<file path="src/rtl/enc_pkg.sv">
// Shared types and widths for the encounter handler and its event FIFO.
package enc_pkg;

  localparam int unsigned SCORE_W = 16;
  localparam int unsigned LIVES_W = 2;

  typedef enum logic [1:0] {
    NONE = 2'd0,
    ENC1 = 2'd1,
    ENC2 = 2'd2,
    ENC3 = 2'd3
  } enc_type_t;

  typedef enum logic [2:0] {
    ST_IDLE,
    ST_OFFER,
    ST_WINDOW,
    ST_JUDGE,
    ST_OVER
  } state_t;

endpackage

</file>
<file path="src/rtl/enc_event_fifo.sv">
// Small synchronous FIFO of encounter types; full/empty come from wrap-bit pointers.
module enc_event_fifo
  import enc_pkg::*;
#(
  parameter int unsigned DEPTH = 4
) (
  input  logic      clk_i,
  input  logic      rst_i,
  input  logic      push_i,
  input  enc_type_t data_i,
  input  logic      pop_i,
  input  logic      flush_i,
  output enc_type_t head_c_o,
  output logic      full_c_o,
  output logic      empty_c_o
);

  localparam int unsigned AW = $clog2(DEPTH);

  enc_type_t        mem_q [DEPTH];
  logic [AW:0]      wr_ptr_q, wr_ptr_d;
  logic [AW:0]      rd_ptr_q, rd_ptr_d;
  logic             do_push_c;
  logic             do_pop_c;

  assign full_c_o  = (wr_ptr_q[AW] != rd_ptr_q[AW]) &&
                     (wr_ptr_q[AW-1:0] == rd_ptr_q[AW-1:0]);
  assign empty_c_o = (wr_ptr_q == rd_ptr_q);
  assign do_push_c = push_i && !full_c_o && !flush_i;
  assign do_pop_c  = pop_i && !empty_c_o && !flush_i;
  assign head_c_o  = mem_q[rd_ptr_q[AW-1:0]];

  always_comb begin
    wr_ptr_d = wr_ptr_q;
    rd_ptr_d = rd_ptr_q;
    if (flush_i) begin
      wr_ptr_d = '0;
      rd_ptr_d = '0;
    end else begin
      if (do_push_c) wr_ptr_d = wr_ptr_q + (AW+1)'(1);
      if (do_pop_c)  rd_ptr_d = rd_ptr_q + (AW+1)'(1);
    end
  end

  always_ff @(posedge clk_i or posedge rst_i) begin
    if (rst_i) begin
      wr_ptr_q <= '0;
      rd_ptr_q <= '0;
    end else begin
      wr_ptr_q <= wr_ptr_d;
      rd_ptr_q <= rd_ptr_d;
    end
  end

  // Storage needs no reset: an entry is only read after it has been written.
  always_ff @(posedge clk_i) begin
    if (do_push_c) mem_q[wr_ptr_q[AW-1:0]] <= data_i;
  end

endmodule

</file>
<file path="src/rtl/encounter_handler.sv">
// Detects new encounters, queues them, offers each to the renderer and judges the response.
// Optional: define ENC_HANDLER_QUICK_BONUS_EN to score +2 for hits in the first quarter of the window.
module encounter_handler
  import enc_pkg::*;
#(
  parameter int unsigned RESPONSE_CYCLES = 50_000_000,
  parameter int unsigned START_LIVES     = 3,
  parameter int unsigned FIFO_DEPTH      = 4
) (
  input  logic               clock,
  input  logic               reset,
  input  logic               enc1_in,
  input  logic               enc2_in,
  input  logic               enc3_in,
  input  logic               btn_jump,
  input  logic               btn_duck,
  input  logic               btn_dash,
  input  logic               spawn_ready,
  output logic               spawn_valid,
  output logic [1:0]         spawn_type,
  output logic               hit,
  output logic               miss,
  output logic [SCORE_W-1:0] score,
  output logic [LIVES_W-1:0] lives,
  output logic               game_over,
  output logic               overflow
);

  localparam int unsigned      CNT_W    = $clog2(RESPONSE_CYCLES);
  localparam logic [CNT_W-1:0] CNT_LOAD = CNT_W'(RESPONSE_CYCLES - 1);

  logic [2:0]         enc_prev_q;
  logic [2:0]         enc_rise_c;
  enc_type_t          push_type_c;
  logic               push_c;
  logic               pop_c;
  logic               flush_c;
  enc_type_t          head_c;
  logic               full_c;
  logic               empty_c;

  state_t             state_q, state_d;
  logic [CNT_W-1:0]   cnt_q, cnt_d;
  enc_type_t          spawn_type_q, spawn_type_d;
  logic               spawn_valid_q, spawn_valid_d;
  logic               hit_q, hit_d;
  logic               miss_q, miss_d;
  logic [SCORE_W-1:0] score_q, score_d;
  logic [LIVES_W-1:0] lives_q, lives_d;
  logic               game_over_q, game_over_d;
  logic               overflow_q, overflow_d;

  logic [2:0]         btn_c;
  logic [2:0]         want_btn_c;
  logic               quick_c;
  logic [1:0]         score_inc_c;
  logic [SCORE_W:0]   score_sum_c;

  // Rising edges with fixed priority enc1 > enc2 > enc3; losers are discarded.
  assign enc_rise_c = {enc3_in, enc2_in, enc1_in} & ~enc_prev_q;

  always_comb begin
    push_type_c = NONE;
    if (enc_rise_c[0])      push_type_c = ENC1;
    else if (enc_rise_c[1]) push_type_c = ENC2;
    else if (enc_rise_c[2]) push_type_c = ENC3;
  end

  assign flush_c = (state_q == ST_OVER);
  assign push_c  = (push_type_c != NONE) && !flush_c;

  enc_event_fifo #(
    .DEPTH (FIFO_DEPTH)
  ) u_fifo (
    .clk_i     (clock),
    .rst_i     (reset),
    .push_i    (push_c),
    .data_i    (push_type_c),
    .pop_i     (pop_c),
    .flush_i   (flush_c),
    .head_c_o  (head_c),
    .full_c_o  (full_c),
    .empty_c_o (empty_c)
  );

  assign btn_c = {btn_dash, btn_duck, btn_jump};

  always_comb begin
    want_btn_c = 3'b000;
    case (spawn_type_q)
      ENC1:    want_btn_c = 3'b001;
      ENC2:    want_btn_c = 3'b010;
      ENC3:    want_btn_c = 3'b100;
      default: want_btn_c = 3'b000;
    endcase
  end

`ifdef ENC_HANDLER_QUICK_BONUS_EN
  localparam logic [CNT_W-1:0] QUICK_TH = CNT_W'(3 * RESPONSE_CYCLES / 4);
  assign quick_c = (cnt_q >= QUICK_TH);
`else
  assign quick_c = 1'b0;
`endif

  assign score_inc_c = quick_c ? 2'd2 : 2'd1;
  assign score_sum_c = {1'b0, score_q} + (SCORE_W+1)'(score_inc_c);

  always_comb begin
    state_d      = state_q;
    cnt_d        = cnt_q;
    spawn_type_d = spawn_type_q;
    hit_d        = 1'b0;
    miss_d       = 1'b0;
    score_d      = score_q;
    lives_d      = lives_q;
    pop_c        = 1'b0;

    case (state_q)
      ST_IDLE: begin
        if (!empty_c) begin
          pop_c        = 1'b1;
          spawn_type_d = head_c;
          state_d      = ST_OFFER;
        end
      end
      ST_OFFER: begin
        if (spawn_valid_q && spawn_ready) begin
          cnt_d   = CNT_LOAD;
          state_d = ST_WINDOW;
        end
      end
      ST_WINDOW: begin
        // Verdict is registered on entry to JUDGE, so the pulse is visible during JUDGE.
        if ((btn_c != 3'b000) && (btn_c == want_btn_c)) begin
          hit_d        = 1'b1;
          score_d      = score_sum_c[SCORE_W] ? '1 : score_sum_c[SCORE_W-1:0];
          spawn_type_d = NONE;
          state_d      = ST_JUDGE;
        end else if ((btn_c != 3'b000) || (cnt_q == '0)) begin
          miss_d       = 1'b1;
          lives_d      = lives_q - LIVES_W'(1);
          spawn_type_d = NONE;
          state_d      = ST_JUDGE;
        end else begin
          cnt_d = cnt_q - CNT_W'(1);
        end
      end
      ST_JUDGE: state_d = (lives_q == '0) ? ST_OVER : ST_IDLE;
      ST_OVER:  state_d = ST_OVER;
      default:  state_d = ST_IDLE;
    endcase

    spawn_valid_d = (state_d == ST_OFFER);
    game_over_d   = (state_d == ST_OVER);
    overflow_d    = overflow_q | (push_c & full_c);
  end

  always_ff @(posedge clock or posedge reset) begin
    if (reset) begin
      enc_prev_q    <= '0;
      state_q       <= ST_IDLE;
      cnt_q         <= '0;
      spawn_type_q  <= NONE;
      spawn_valid_q <= 1'b0;
      hit_q         <= 1'b0;
      miss_q        <= 1'b0;
      score_q       <= '0;
      lives_q       <= LIVES_W'(START_LIVES);
      game_over_q   <= 1'b0;
      overflow_q    <= 1'b0;
    end else begin
      enc_prev_q    <= {enc3_in, enc2_in, enc1_in};
      state_q       <= state_d;
      cnt_q         <= cnt_d;
      spawn_type_q  <= spawn_type_d;
      spawn_valid_q <= spawn_valid_d;
      hit_q         <= hit_d;
      miss_q        <= miss_d;
      score_q       <= score_d;
      lives_q       <= lives_d;
      game_over_q   <= game_over_d;
      overflow_q    <= overflow_d;
    end
  end

  assign spawn_valid = spawn_valid_q;
  assign spawn_type  = spawn_type_q;
  assign hit         = hit_q;
  assign miss        = miss_q;
  assign score       = score_q;
  assign lives       = lives_q;
  assign game_over   = game_over_q;
  assign overflow    = overflow_q;

endmodule

</file>
<file path="config.mk">
export PLATFORM = ihp-sg13g2
export DESIGN_NAME = encounter_handler
export DESIGN_NICKNAME = d
export VERILOG_FILES = /design/src/rtl/enc_pkg.sv /design/src/rtl/enc_event_fifo.sv /design/src/rtl/encounter_handler.sv
export SDC_FILE = /design/constraint.sdc
export NUM_CORES = 1
export LEC_CHECK = 0
export ABC_AREA = 0
export BUFFER_PORTS_ARGS = -buffer_cell sg13g2_buf_4
export CORE_ASPECT_RATIO = 0.8
export CORE_UTILIZATION = 30
export DETAILED_ROUTE_END_ITERATION = 8
export HOLD_SLACK_MARGIN = 0.05
export RECOVER_POWER = 25
export SETUP_SLACK_MARGIN = 0.4
export SKIP_LAST_GASP = 1
export SLEW_MARGIN = 20
export SYNTH_ARGS = -nofsm -noshare
export SYNTH_HDL_FRONTEND = slang
export SYNTH_SLANG_ARGS = --single-unit
</file>
<file path="constraint.sdc">
create_clock -name clock -period 2.9 [get_ports clock]
set_clock_uncertainty 0.05 [all_clocks]
set_input_delay 0.29 -clock clock [delete_from_list [all_inputs] [get_ports clock]]
set_output_delay 0.29 -clock clock [all_outputs]
set_load 0.01 [all_outputs]
</file>
<file path="ihp-sg13g2_excerpts/config.mk">
# Excerpt of ihp-sg13g2/config.mk
# The design's config.mk overrides what is set with ?=.
export DONT_USE_CELLS += \
sg13g2_lgcp_1 \
sg13g2_sighold \
sg13g2_slgcp_1 \
sg13g2_dfrbp_2
export IO_PLACER_V ?= Metal2
export IO_PLACER_H ?= Metal3
export CORE_MARGIN ?= 17.5
export PLACE_DENSITY ?= 0.65
export MIN_ROUTING_LAYER    ?= Metal2
export MAX_ROUTING_LAYER    ?= Metal5
</file>
<file path="ihp-sg13g2_excerpts/tech.lef">
# Excerpt of ihp-sg13g2/lef/sg13g2_tech.lef
LAYER Metal1
  TYPE ROUTING ;
  DIRECTION HORIZONTAL ;
  PITCH 0.42 ;
  WIDTH 0.16 ;
END Metal1
LAYER Metal2
  TYPE ROUTING ;
  DIRECTION VERTICAL ;
  PITCH 0.48 ;
  WIDTH 0.20 ;
END Metal2
LAYER Metal3
  TYPE ROUTING ;
  DIRECTION HORIZONTAL ;
  PITCH 0.42 ;
  WIDTH 0.20 ;
END Metal3
LAYER Metal4
  TYPE ROUTING ;
  DIRECTION VERTICAL ;
  PITCH 0.48 ;
  WIDTH 0.20 ;
END Metal4
LAYER Metal5
  TYPE ROUTING ;
  DIRECTION HORIZONTAL ;
  PITCH 0.42 ;
  WIDTH 0.20 ;
END Metal5
# Excerpt of ihp-sg13g2/lef/sg13g2_stdcell.lef
SITE CoreSite
  CLASS CORE ;
  SIZE 0.48 BY 3.78 ;
END CoreSite
</file>
<file path="ihp-sg13g2_excerpts/setRC.tcl">
# Excerpt of ihp-sg13g2/setRC.tcl
# kohm/um and pF/um, for estimates until the routed wires are extracted.
set_layer_rc -layer Metal2 -resistance 2.53519E-03 -capacitance 1.69121E-04
set_layer_rc -layer Metal3 -resistance 1.54329E-03 -capacitance 1.82832E-04
set_layer_rc -layer Metal4 -resistance 6.31424E-04 -capacitance 1.66454E-04
set_layer_rc -layer Metal5 -resistance 6.84051E-04 -capacitance 8.57431E-05
set_wire_rc -signal -resistance 2.07259E-03 -capacitance 1.73072E-04
set_wire_rc -clock -resistance 2.48603E-03 -capacitance 1.44812E-04
</file>
<file path="ihp-sg13g2_excerpts/cells.lib">
/* An excerpt, not the whole library; the values are those that the flow read. Cells: for some kinds
   of gate, the type with the most total area after synthesis of run 1. Some cells of the worst
   setup path after layout of run 1 are included. Some of that path's arcs have their delay table,
   with only the index points near the path's slews and loads. Of an arc's conditions, only those
   that set its delay on the path are kept. The other tables are samples, cut to their first index
   points. Other cells, attributes and tables are omitted. */
/* ihp-sg13g2/lib/sg13g2_stdcell_typ_1p20V_25C.lib */
library (sg13g2_stdcell_typ_1p20V_25C) {
  delay_model : table_lookup;
  capacitive_load_unit (1,pf);
  leakage_power_unit : "1pW";
  time_unit : "1ns";
  voltage_unit : "1V";
  nom_temperature : 25;
  nom_voltage : 1.2;
  operating_conditions (sg13g2_stdcell_typ_1p20V_25C) {
    process : 1;
    temperature : 25;
    voltage : 1.2;
  }
  lu_table_template (TIMING_DELAY_7x7ds1) {
    variable_1 : input_net_transition;
    variable_2 : total_output_net_capacitance;
  }
  power_lut_template (passive_POWER_7x1ds1) {
    variable_1 : input_transition_time;
  }
  cell (sg13g2_a21o_1) {
    area : 12.7008;
    pin (X) {
      direction : "output";
      function : "((A1*A2)+B1)";
      timing () {
        related_pin : "A2";
        timing_sense : positive_unate;
        timing_type : combinational;
        when : "!B1";
        cell_fall (TIMING_DELAY_7x7ds1) {
          index_1 ("0.0966, 0.174");
          index_2 ("0.001, 0.0234");
          values ( \
            "0.131804, 0.196942", \
            "0.153553, 0.220067" \
          );
        }
      }
    }
    pin (A1) {
      direction : "input";
      capacitance : 0.00271758;
    }
    pin (A2) {
      direction : "input";
      capacitance : 0.00280734;
    }
    pin (B1) {
      direction : "input";
      capacitance : 0.00263163;
    }
  }
  cell (sg13g2_and2_1) {
    area : 9.072;
    pin (X) {
      direction : "output";
      function : "(A*B)";
      timing () {
        related_pin : "A";
        timing_sense : positive_unate;
        timing_type : combinational;
        cell_fall (TIMING_DELAY_7x7ds1) {
          index_1 ("0.0966, 0.174, 0.3294");
          index_2 ("0.001, 0.0234");
          values ( \
            "0.0899375, 0.147249", \
            "0.110853, 0.169767", \
            "0.140165, 0.202738" \
          );
        }
      }
    }
    pin (A) {
      direction : "input";
      capacitance : 0.00254256;
    }
    pin (B) {
      direction : "input";
      capacitance : 0.00253612;
    }
  }
  cell (sg13g2_buf_1) {
    area : 7.2576;
    pin (X) {
      direction : "output";
      function : "A";
      timing () {
        related_pin : "A";
        timing_sense : positive_unate;
        timing_type : combinational;
        cell_fall (TIMING_DELAY_7x7ds1) {
          index_1 ("0.0186, 0.0966");
          index_2 ("0.001, 0.0234, 0.039, 0.0648");
          values ( \
            "0.0526983, 0.107891, 0.142774, 0.200168", \
            "0.0854813, 0.142136, 0.177085, 0.234525" \
          );
        }
      }
    }
    pin (A) {
      direction : "input";
      capacitance : 0.00226339;
    }
  }
  cell (sg13g2_dfrbpq_1) {
    area : 48.9888;
    cell_leakage_power : 510.516;
    pin (Q) {
      direction : "output";
      function : "IQ";
    }
    pin (CLK) {
      direction : "input";
      capacitance : 0.00276968;
      internal_power () {
        rise_power (passive_POWER_7x1ds1) {
          index_1 ("0.0186, 0.0966");
          values ( \
            "0.0110468, 0.0106605" \
          );
        }
      }
    }
    pin (D) {
      direction : "input";
      capacitance : 0.00141962;
    }
    pin (RESET_B) {
      direction : "input";
      capacitance : 0.00508666;
    }
    ff (IQ,IQN) {
      clear : "RESET_B'";
      clocked_on : "CLK";
      next_state : "D";
    }
  }
  cell (sg13g2_nand4_1) {
    area : 10.8864;
    pin (Y) {
      direction : "output";
      function : "!(A*B*C*D)";
      timing () {
        related_pin : "B";
        timing_sense : negative_unate;
        timing_type : combinational;
        cell_fall (TIMING_DELAY_7x7ds1) {
          index_1 ("0.0966, 0.174");
          index_2 ("0.001, 0.0234, 0.039");
          values ( \
            "0.0971045, 0.281225, 0.404159", \
            "0.115536, 0.311595, 0.435433" \
          );
        }
      }
    }
    pin (A) {
      direction : "input";
      capacitance : 0.00287103;
    }
    pin (B) {
      direction : "input";
      capacitance : 0.00301034;
    }
    pin (C) {
      direction : "input";
      capacitance : 0.00302907;
    }
    pin (D) {
      direction : "input";
      capacitance : 0.00299934;
    }
  }
  cell (sg13g2_nor2_1) {
    area : 7.2576;
    cell_leakage_power : 82.9235;
    pin (Y) {
      direction : "output";
      function : "!(A+B)";
    }
    pin (A) {
      direction : "input";
      capacitance : 0.00304068;
    }
    pin (B) {
      direction : "input";
      capacitance : 0.00291906;
    }
  }
  cell (sg13g2_nor3_2) {
    area : 16.3296;
    pin (Y) {
      direction : "output";
      function : "!(A+B+C)";
      timing () {
        related_pin : "A";
        timing_sense : negative_unate;
        timing_type : combinational;
        cell_rise (TIMING_DELAY_7x7ds1) {
          index_1 ("0.0186, 0.0966, 0.174");
          index_2 ("0.001, 0.0468");
          values ( \
            "0.0698204, 0.274513", \
            "0.0948904, 0.301871", \
            "0.109775, 0.323608" \
          );
        }
      }
    }
    pin (A) {
      direction : "input";
      capacitance : 0.00575969;
    }
    pin (B) {
      direction : "input";
      capacitance : 0.0057518;
    }
    pin (C) {
      direction : "input";
      capacitance : 0.00557185;
    }
  }
  cell (sg13g2_o21ai_1) {
    area : 9.072;
    cell_leakage_power : 126.64;
    pin (Y) {
      direction : "output";
      function : "!((A1+A2)*B1)";
      timing () {
        related_pin : "A2";
        timing_sense : negative_unate;
        timing_type : combinational;
        cell_rise (TIMING_DELAY_7x7ds1) {
          index_1 ("0.0186, 0.0966, 0.174");
          index_2 ("0.001, 0.0234, 0.039");
          values ( \
            "0.0584838, 0.216364, 0.323736", \
            "0.0878974, 0.251992, 0.359716", \
            "0.108542, 0.286795, 0.394957" \
          );
        }
      }
    }
    pin (A1) {
      direction : "input";
      capacitance : 0.00337155;
    }
    pin (A2) {
      direction : "input";
      capacitance : 0.0033406;
    }
    pin (B1) {
      direction : "input";
      capacitance : 0.00320963;
    }
  }
  cell (sg13g2_or4_1) {
    area : 14.5152;
    pin (X) {
      direction : "output";
      function : "(A+B+C+D)";
      timing () {
        related_pin : "B";
        timing_sense : positive_unate;
        timing_type : combinational;
        cell_fall (TIMING_DELAY_7x7ds1) {
          index_1 ("0.3294, 0.6408");
          index_2 ("0.0234, 0.039");
          values ( \
            "0.349032, 0.391333", \
            "0.398725, 0.442148" \
          );
        }
      }
    }
    pin (A) {
      direction : "input";
      capacitance : 0.00258785;
    }
    pin (B) {
      direction : "input";
      capacitance : 0.00249715;
    }
    pin (C) {
      direction : "input";
      capacitance : 0.00246439;
    }
    pin (D) {
      direction : "input";
      capacitance : 0.00238229;
    }
  }
}
</file>
---- After elaboration in Yosys (flattened, before gate mapping) ----
Memories as Yosys holds them, arrays and structs flattened.
Index checks and enable logic that the tools add are counted.
storage, ports and cells
  bits in registers ....................... 63
  bits in writable memories ............... 8
  input bits .............................. 9
  output and inout port bits .............. 25
  logic and storage cells ................. 99
  memories kept ........................... 1
memories
  memory        words  bits a word  rd ports  clocked after Yosys merged registers in  write ports  RTL line              source
  u_fifo.mem_q  4      2            1         0                                        1            enc_event_fifo.sv:20  enc_type_t mem_q [DEPTH];
operators by class
  $add $sub $neg .......................... 5
  equal/unequal tests ..................... 18
  mux-type cells .......................... 32
  bitwise logic cells ..................... 5
  reduce and logical (&&, ||, !) cells .... 25
operator list
  cell                                                 count
  2-to-1 mux 26 bit                                    3
  one-hot mux 26 bit (2 select lines)                  1
  2-to-1 mux 3 bit                                     9
  zero test 26 bit                                     1
  subtractor 26 x 1 -> 26 bit, second input constant   1
  adder 16 x 1 -> 17 bit, second input constant        1
  2-to-1 mux 16 bit                                    1
  one-hot mux 3 bit (5 select lines)                   1
  2-to-1 mux 2 bit                                     6
  nonzero test 2 bit                                   5
  2-to-1 mux 1 bit                                     9
  one-hot mux 3 bit (3 select lines)                   1
  logical AND 1 bit                                    8
  != test 2 bit, second input constant                 4
  adder 3 x 1 -> 3 bit, second input constant          2
  equality test 3 x 1 -> 1 bit, second input constant  2
  equality test 3 x 2 -> 1 bit, second input constant  2
  equality test 3 bit                                  2
  equality test 3 bit, second input constant           2
  AND reduction 3 bit                                  2
  equality test 2 bit, second input constant           2
  one-hot mux 2 bit (2 select lines)                   1
  AND reduction 4 bit                                  1
  AND 3 bit                                            1
  other kinds (15)                                     17

---- Depth between registers and ports, before layout ----
Gate-level depths: netlist of run 1.
  depth after elaboration ................. 11
  mapped depth ............................ 9
  depth with buffers taken out ............ 6

---- Hierarchy ----
From an unflattened synthesis of run 1, not the netlist that was laid out.
unflattened totals
  cell total of the unflattened synthesis .. 411
  area, all modules ....................... 6,943.4 um2
modules (own cells, without submodules)
  module             times used  cells each  area an instance (um2)  seq. area each (um2)
  encounter_handler  1           334         5,450.2                 2,743.4
  enc_event_fifo     1           77          1,493.3                 685.8

---- Worst setup path before layout of run 1 ----
No wires, ideal clock.
  path kind ............................... flip-flop to flip-flop
  from .................................... register cnt_q[0]
  to ...................................... register cnt_q[19]
  library setup time ...................... 0.118 ns
  arrival ................................. 1.194 ns
  required time ........................... 2.732 ns
  path slack .............................. 1.538 ns
  cell stages (with the launch flop) ...... 10
  path buffers ............................ 3
  clock period less this slack ............ 1.362 ns
  cells stage by stage .................... dfrbpq_1 -> nor3_2 -> nand4_1 -> buf_2 -> or4_1 -> buf_2 -> and2_1 -> buf_4 -> a21oi_1 -> mux2_1
on the way
  cells in the longest elaborated chain, start to end .. 4
  elaborated cells on any way between the ends .. 8
  classes of those cells .................. add/sub (1); eq/ne (1); mux (3); reduce/logical (3)
RTL lines
  element                                                                     RTL line                                            source
  start, declared                                                             encounter_handler.sv:43                             logic [CNT_W-1:0] cnt_q, cnt_d;
  start signal, assigned                                                      encounter_handler.sv:174                            cnt_q <= cnt_d;
  subtractor 26 x 1 -> 26 bit or zero test 26 bit (tied branches)             encounter_handler.sv:145, encounter_handler.sv:139
  2-to-1 mux 26 bit or logical OR 1 bit (tied branches)                       encounter_handler.sv:139                            end else if ((btn_c != 3'b000) || (cnt_q == '0)) begin
  2-to-1 mux 26 bit or != test 2 bit (tied branches)                          --
  one-hot mux 26 bit (2 select lines) or AND reduction 4 bit (tied branches)  --
Several ways; a longest one is shown, not always the timed one. The select of a mux whose other input is x is not followed.
A chain may end at the register's enable or synchronous reset.

---- Worst setup path after layout of run 1 ----
  from .................................... register cnt_q[0]
  to ...................................... register cnt_q[20]
Same word-level chain as after synthesis.

---- The excerpt's cells in the synthesized netlist of run 1 ----
cells by type
  library cell      count  total area (um2)
  dfrbpq_1          70     3,429.2
  o21ai_1           40     362.9
  nor2_1            31     225.0
  a21o_1            6      76.2
  and2_1            8      72.6
  nand4_1           6      65.3
  nor3_2            3      49.0
  or4_1             3      43.5
  buf_1             5      36.3
  other types (29)  210    2,169.6
  all cells         382    6,529.6

---- Cell delays on the worst setup path of the routed design of run 1 ----
Extracted parasitics: loads include the wires, and delays are computed at the effective capacitance, not at the whole load.
start of the path
  path kind ............................... flip-flop to flip-flop
  launch clock arrival .................... 0.2834 ns
arc by arc
  library cell  timing arc  edges       wire delay to the input (ns)  input slew (ns)  output load (pF)  cell delay (ns)
  dfrbpq_1      CLK->Q      rise->fall  0.0000                        0.0267           0.0358            0.2405
  nor3_2        A->Y        fall->rise  0.0002                        0.1149           0.0119            0.1478
  nand4_1       B->Y        rise->fall  0.0001                        0.1124           0.0312            0.3486
  or4_1         B->X        fall->fall  0.0007                        0.3619           0.0290            0.3691
  and2_1        A->X        fall->fall  0.0003                        0.1235           0.0233            0.1547
  buf_1         A->X        fall->fall  0.0001                        0.0796           0.0349            0.1598
  a21o_1        A2->X       fall->fall  0.0002                        0.1137           0.0041            0.1457
  o21ai_1       A2->Y       fall->rise  0.0000                        0.0363           0.0028            0.0780
at the end point
  arrival ................................. 1.9293 ns
  required time ........................... 3.0119 ns
  path slack .............................. 1.0826 ns

==> results of run 1 <==
-- cells by family after synthesis --
logic type,after synthesis
other,1
AND/OR/NAND/NOR,174
flip-flops,70
buffers and inverters,30
AO/OA/AOI/OAI,80
XOR/XNOR,14
multiplexers,13
-- metal layers --
layer	track usage [%]	wire length, um
Metal2	10.6	5690
Metal3	8.71	5590
Metal4	0	66
Metal5	0	0
-- final cells by class --
type	count	area, um^2	area share [%]
Clock buffer	17	749	9.47
Clock inverter	10	54.4	0.688
Inverter	17	92.5	1.17
Multi-Input combinational cell	281	2870	36.2
Sequential cell	70	3430	43.3
Tie cell	8	58.1	0.733
Timing Repair Buffer	55	666	8.41
-- power groups by stage --
stage / Clock, uW / Combinational [uW] / Sequential [uW]
floorplan: 0 / 457 / 1650
global placement: 0 / 596 / 1680
detailed placement: 0 / 603 / 1690
CTS: 1200 / 614 / 1680
global route: 1240 / 686 / 1700
finish: 1180 / 608 / 1680
-- metrics by stage --
stage	worst slack (ns)	hold WS (ns)	area, um^2	power [uW]
finish	1.08	0.233	7920	3460
floorplan	1.26	0.210	6580	2110
detailed placement	1.10	0.224	7060	2290
CTS	1.11	0.232	7920	3500
global placement	1.12	0.222	7060	2280
global route	0.954	0.237	7920	3630
-- what timing repair did --
| action | CTS | global route |
|---|---|---|
| endpoints found under the hold margin | 3 | 0 |
| hold buffers | 3 | 0 |
| resized for setup | 0 | 0 |
| setup endpoints to repair | 0 | 0 |
-- registers in the layout (all words and copies together), names as in the netlist --
name and cells:
cnt_q 26, score 16, u_fifo.mem_q 8, enc_prev_q 3, u_fifo.rd_ptr_q 3, u_fifo.wr_ptr_q 3
lives 2, spawn_type 2, state_q 2, game_over 1, hit 1, miss 1
overflow 1, spawn_valid 1
-- worst max-delay path, cell delays in order (launching register included) --
cell and delay (ns):
dfrbpq_1 0.24, nor3_2 0.15, nand4_1 0.35, or4_1 0.37, and2_1 0.15, buf_1 0.16
a21o_1 0.15, o21ai_1 0.08
-- final timing paths --
path                       startpoint   endpoint  slack (ns)
max                          cnt_q[0]  cnt_q[20]        1.08
min                         cnt_q[21]  cnt_q[21]        0.23
min in group asynchronous       reset  cnt_q[24]        0.39
min reg2reg                 cnt_q[21]  cnt_q[21]        0.23
max in group asynchronous       reset  score[12]        1.67
max reg2reg                  cnt_q[0]  cnt_q[20]        1.08
-- placed cells by master, fill, tap and decap left out, drive strengths merged, types with 5 or more instances in the layout --
cell type and instances:
nor2 32, a21o 6, nor2b 9, o21ai 40, nand3 19, or2 5, dfrbpq 70, and2 8
xnor2 11, tiehi 8, nor3 22, a21oi 23, buf 65, inv 27, nor4 9, nand2 31
a22oi 10, nand3b 6, nand4 6, nand2b 15, mux2 11
==> implementation parameters, run 1 <==
Parameter                              Value

Pwr
  Clock power share    34.0%
  Sequential cell fraction of total power    48.5%
  Combinational share of power    17.5%
  Worst vdd rail ir drop    7.48 mV
  P per Cell Area    437 nW/um^2
  Static leakage    0.882 uW
  Internal power    2680 uW
  Switching share of power    22.6%
  Total net switching power    781 uW

STA
  Final setup fails    0
  RSZ-0062 raised after global routing    no
  Slew at the pin closest to its max-slew limit    0.375 ns
  Minimum clock period    1.82 ns
  Pins over their fanout limit    1
  TNS Setup    0 ns
  Final period utilization    62.7%
  Final hold violations    0
  Fin. max-slew vios    0
  Max-Slew Margin vs Limit    85.1%
  Maximum clock frequency    550 MHz

Detailed routing
  Count of vias placed by the detailed router    2866
  Post-detailed-routing wire length    11.4 mm
  Antenna-violating nets left    0
  Initial DRT Pass Iterations    4
  DRC errors left    0
  Per-cell routed wire length    24.8 um
  Post-detailed-route via-to-cell ratio    6.26
  Starting DRT DRC Count    133

Global route
  Number of antenna violations at the first check in global routing    0
  Total global routing track utilization    4.79%
  Number of global-route vias before repair    3064
  Largest net degree at the start of global routing    17
  GRT overflow    0
  Wire length of the first global-routing pass    18.7 mm

Synthesis
  Compound-Gate Fraction of Synth Area    11.8%
  Largest cells by area after synthesis    dfrbpq_1 (53%), o21ai_1 (5.6%), nor2_1 (3.4%)
  Number of unique standard cell types used by synthesis    38
  Area share of the largest cell type after synthesis    52.5%
  Average size of a mapped cell    17.1 um^2
  Flops & latches, synth    70
  Dominant combinational cell family by area after synthesis    simple AND/OR/NAND/NOR gates
  Synthesized instance count    382
  Sequential-to-total area share from yosys stat    52.5%
  Yosys warnings    1
  Top post-synthesis cells by count    dfrbpq_1 (70), o21ai_1 (40), nor2_1 (31)
  Most frequent cell after synthesis    dfrbpq_1
  Simple logic cell fraction of the synthesized area    24.8%
  Post-synth design cell area    6530 um^2
  Dominant cell type by area after synthesis    dfrbpq_1
  Top flip-flop cell by instance count after synthesis    dfrbpq_1
  Parity-gate share of the synthesized area counting xor and xnor cells    3.11%
  Multiplexer share of the synthesized area    4.22%

Final layout
  Fraction of final layout cells with drive strength greater than 1    12.4%
  Final net count    459
  Final standard cell utilization of the core    37.4%
  Area grow syn2layout    21.2%
  Total of fill cells in the finished design    1303
  Diode count    0
  Number of non-filler instances in the completed layout    458

Setup path
  Critical path endpoint category    register
  Number of cells on the worst reg-to-reg path    7
  Worst-path fanout max    8
  Startpoint Class    register
  Kind of critical path    register to register
  Arrival time of the worst setup path    1.93 ns
  Data required, critical path    3.01 ns

Clocking
  Cell chosen for the clock root    buf_8
  Htree depth    4
  Clock latency on the worst-skew pair    0.30 ns
  Number of setup buffers added after CTS    0
  Number of sinks driven by the clock tree    70
  Clock tree from TritonCTS    built
  Clock transition time at the flip-flop clock pins of the worst setup and hold paths    0.03 ns
  Total CTS buffers    17
  Number of buffers between clock root and the deepest sink    2

Job
  Number of max-cap violations    0

Floorplan
  Placement Rows    34
  Core ar.    21200 um^2
  Die Width    200 um
  Die Outline Area    33400 um^2
  I/O pin count    34
  Starting density of the core    30.9%
  Height of the die    167 um
  Num tapcells    0

Worst hold path
  Number of cells on the worst hold path    1
  Worst min-delay path class    register to register

Placement
  IO Port Bufs    33
  Final estimated routing congestion in global placement    0.505
  Placed wire-length estimate    8.42 mm
  Cell Count Post-Placement    428

Status
  Status    finished with violations
  Violated checks    max-fanout violations
Power figures use the tool's default switching activity.
==> inputs of run 2 (changes only) <==
- clock period: 2.9 -> 1.59 ns (I/O delays scaled with it)
==> implementation parameters, run 2 (synthesis gave the netlist of run 1 again) <==
Parameter                              Value

Status
  Status    finished with violations
  Violated checks    max-fanout violations

Clocking
  Clock tree from TritonCTS    built
  Cell chosen for the clock root    buf_8
  Clock latency on the worst-skew pair    0.29 ns
  Number of sinks driven by the clock tree    70
  Htree depth    4
  Clock transition time at the flip-flop clock pins of the worst setup and hold paths    0.03 ns
  Number of buffers between clock root and the deepest sink    2
  Total CTS buffers    17

STA
  RSZ-0062 raised after global routing    yes
  Setup WS post-layout    0.149 ns
  TNS Setup    0 ns
  Final setup fails    0
  Maximum clock frequency    694 MHz
  Final hold violations    0
  Slew at the pin closest to its max-slew limit    0.256 ns
  Pins over their fanout limit    1
  Max-Slew Margin vs Limit    89.8%
  Final period utilization    90.7%
  Fin. max-slew vios    0
  Worst slack on hold paths    0.146 ns
  Minimum clock period    1.44 ns

Setup path
  Peak per-stage delay on the critical path    0.19 ns
  Reg-to-Reg Start    cnt_q[3]
  Worst path buffer plus inverter count    9
  Data required, critical path    1.72 ns
  Arrival time of the worst setup path    1.57 ns
  Critical path endpoint category    register
  Worst-path fanout max    3
  CP dominant cell by count    buf_1
  Startpoint Class    register
  Kind of critical path    register to register
  Worst setup startpoint    cnt_q[3]
  Crit path max-delay family    buffers and inverters
  Cell Chain, Critical Path    nor3_2 > buf_2 > buf_2 > buf_1 > buf_1 > buf_1 > buf_1 > buf_1 > buf_1 > nand3_1 > o21ai_1 > inv_1 > a22oi_1 > nand2_1
  Standard cell with the maximum stage delay on the critical path    dfrbpq_2

Final layout
  Most common cell after layout, fill and taps aside    buf_1
  Largest register FFs    26
  Largest Register    cnt_q
  Area grow syn2layout    41.4%
  Total of fill cells in the finished design    1222
  Fraction of final layout cells with drive strength greater than 1    27.7%
  Final net count    555
  Diode count    0
  Number of non-filler instances in the completed layout    559
  Final standard cell utilization of the core    43.6%
  Most frequent cells in the layout    buf_1 (84), dfrbpq_1 (51), o21ai_1 (40)

Global route
  Wire length of the first global-routing pass    21.7 mm
  GRT overflow    0
  Number of antenna violations at the first check in global routing    0
  Largest net degree at the start of global routing    17
  Total global routing track utilization    5.58%
  Number of global-route vias before repair    3433

Floorplan
  Die Outline Area    33400 um^2
  I/O pin count    34
  Core ar.    21200 um^2
  Num tapcells    0
  Placement Rows    34
  Starting density of the core    30.9%
  Height of the die    167 um
  Die Width    200 um

Detailed routing
  Initial DRT Pass Iterations    4
  Starting DRT DRC Count    223
  Post-detailed-routing wire length    13.7 mm
  DRC errors left    0
  Per-cell routed wire length    24.4 um
  Count of vias placed by the detailed router    3370
  Antenna-violating nets left    0
  Post-detailed-route via-to-cell ratio    6.03

Placement
  IO Port Bufs    33
  Cell Count Post-Placement    445
  Final estimated routing congestion in global placement    0.464
  Placed wire-length estimate    9.11 mm
  Worst slack at placement    0.0385 ns

Job
  Number of max-cap violations    0

Pwr
  Static leakage    0.821 uW
  P per Cell Area    741 nW/um^2
  Worst vdd rail ir drop    14.0 mV

Worst hold path
  Worst min-delay path class    input port to register
  Worst hold path startpoint    spawn_ready
[run 2: cell types whose count changed in the layout (fill, tap and decap cells not counted), sizes merged]
cell and delta:
buf +102, dlygate4sd2 -1
[run 2: report_power, final]
group	switching, uW	internal (uW)
sequential	228	2850
combinational	723	841
clock	645	1560
total	1600	5250
[run 2: worst reg2reg max path: stages, from the launching register on]
cell and delay, ns:
dfrbpq_2 0.19, nor3_2 0.12, buf_2 0.10, buf_2 0.07
buf_1 0.06, buf_1 0.07, buf_1 0.06, buf_1 0.07
buf_1 0.06, buf_1 0.07, nand3_1 0.12, o21ai_1 0.11
inv_1 0.05, a22oi_1 0.07, nand2_1 0.05
[run 2: layer usage]
| metal | vias up | wire (um) | track usage (%) | part of all wire, % |
|---|---|---|---|---|
| Metal3 | 89 | 5680 | 8.76 | 42 |
| Metal4 | 2 | 441 | 0.0390 | 3.2 |
| Metal1 | 1738 | - | - | - |
| Metal5 | - | 22 | 0 | 0.16 |
| Metal2 | 1541 | 7530 | 14.0 | 55 |
[run 2: final timing paths]
path,cells after the start,end,slack (ns)
max in group asynchronous,4,u_fifo.rd_ptr_q[2],0.60
max,14,cnt_q[9],0.15
max reg2reg,14,cnt_q[9],0.15
min,5,cnt_q[25],0.15
min reg2reg,2,cnt_q[18],0.25
min in group asynchronous,2,score[4],0.29
[run 2: cell type report]
type / instances / area [um^2] / area share [%]
Timing Repair Buffer: 151 / 1690 / 18.3
Clock buffer: 22 / 786 / 8.51
Tie cell: 8 / 58.1 / 0.629
Clock inverter: 10 / 54.4 / 0.590
Sequential cell: 70 / 3460 / 37.5
Multi-Input combinational cell: 281 / 3090 / 33.5
Inverter: 17 / 92.5 / 1.00
[run 2: timing repair]
item / CTS / global route
setup buffers: 66 / 13
setup endpoints to repair: 59 / 58
endpoints found under the hold margin: 3 / 0
gates resized for setup: 64 / 33
pin swaps: 35 / 26
hold buffers: 3 / 0
[run 2: metrics by stage]
stage / cell area, um^2 / power, uW
finish: 9230 / 6840
global route: 9230 / 7130
CTS: 8990 / 6790
detailed placement: 7240 / 4240
global placement: 7240 / 4200
floorplan: 6660 / 3860
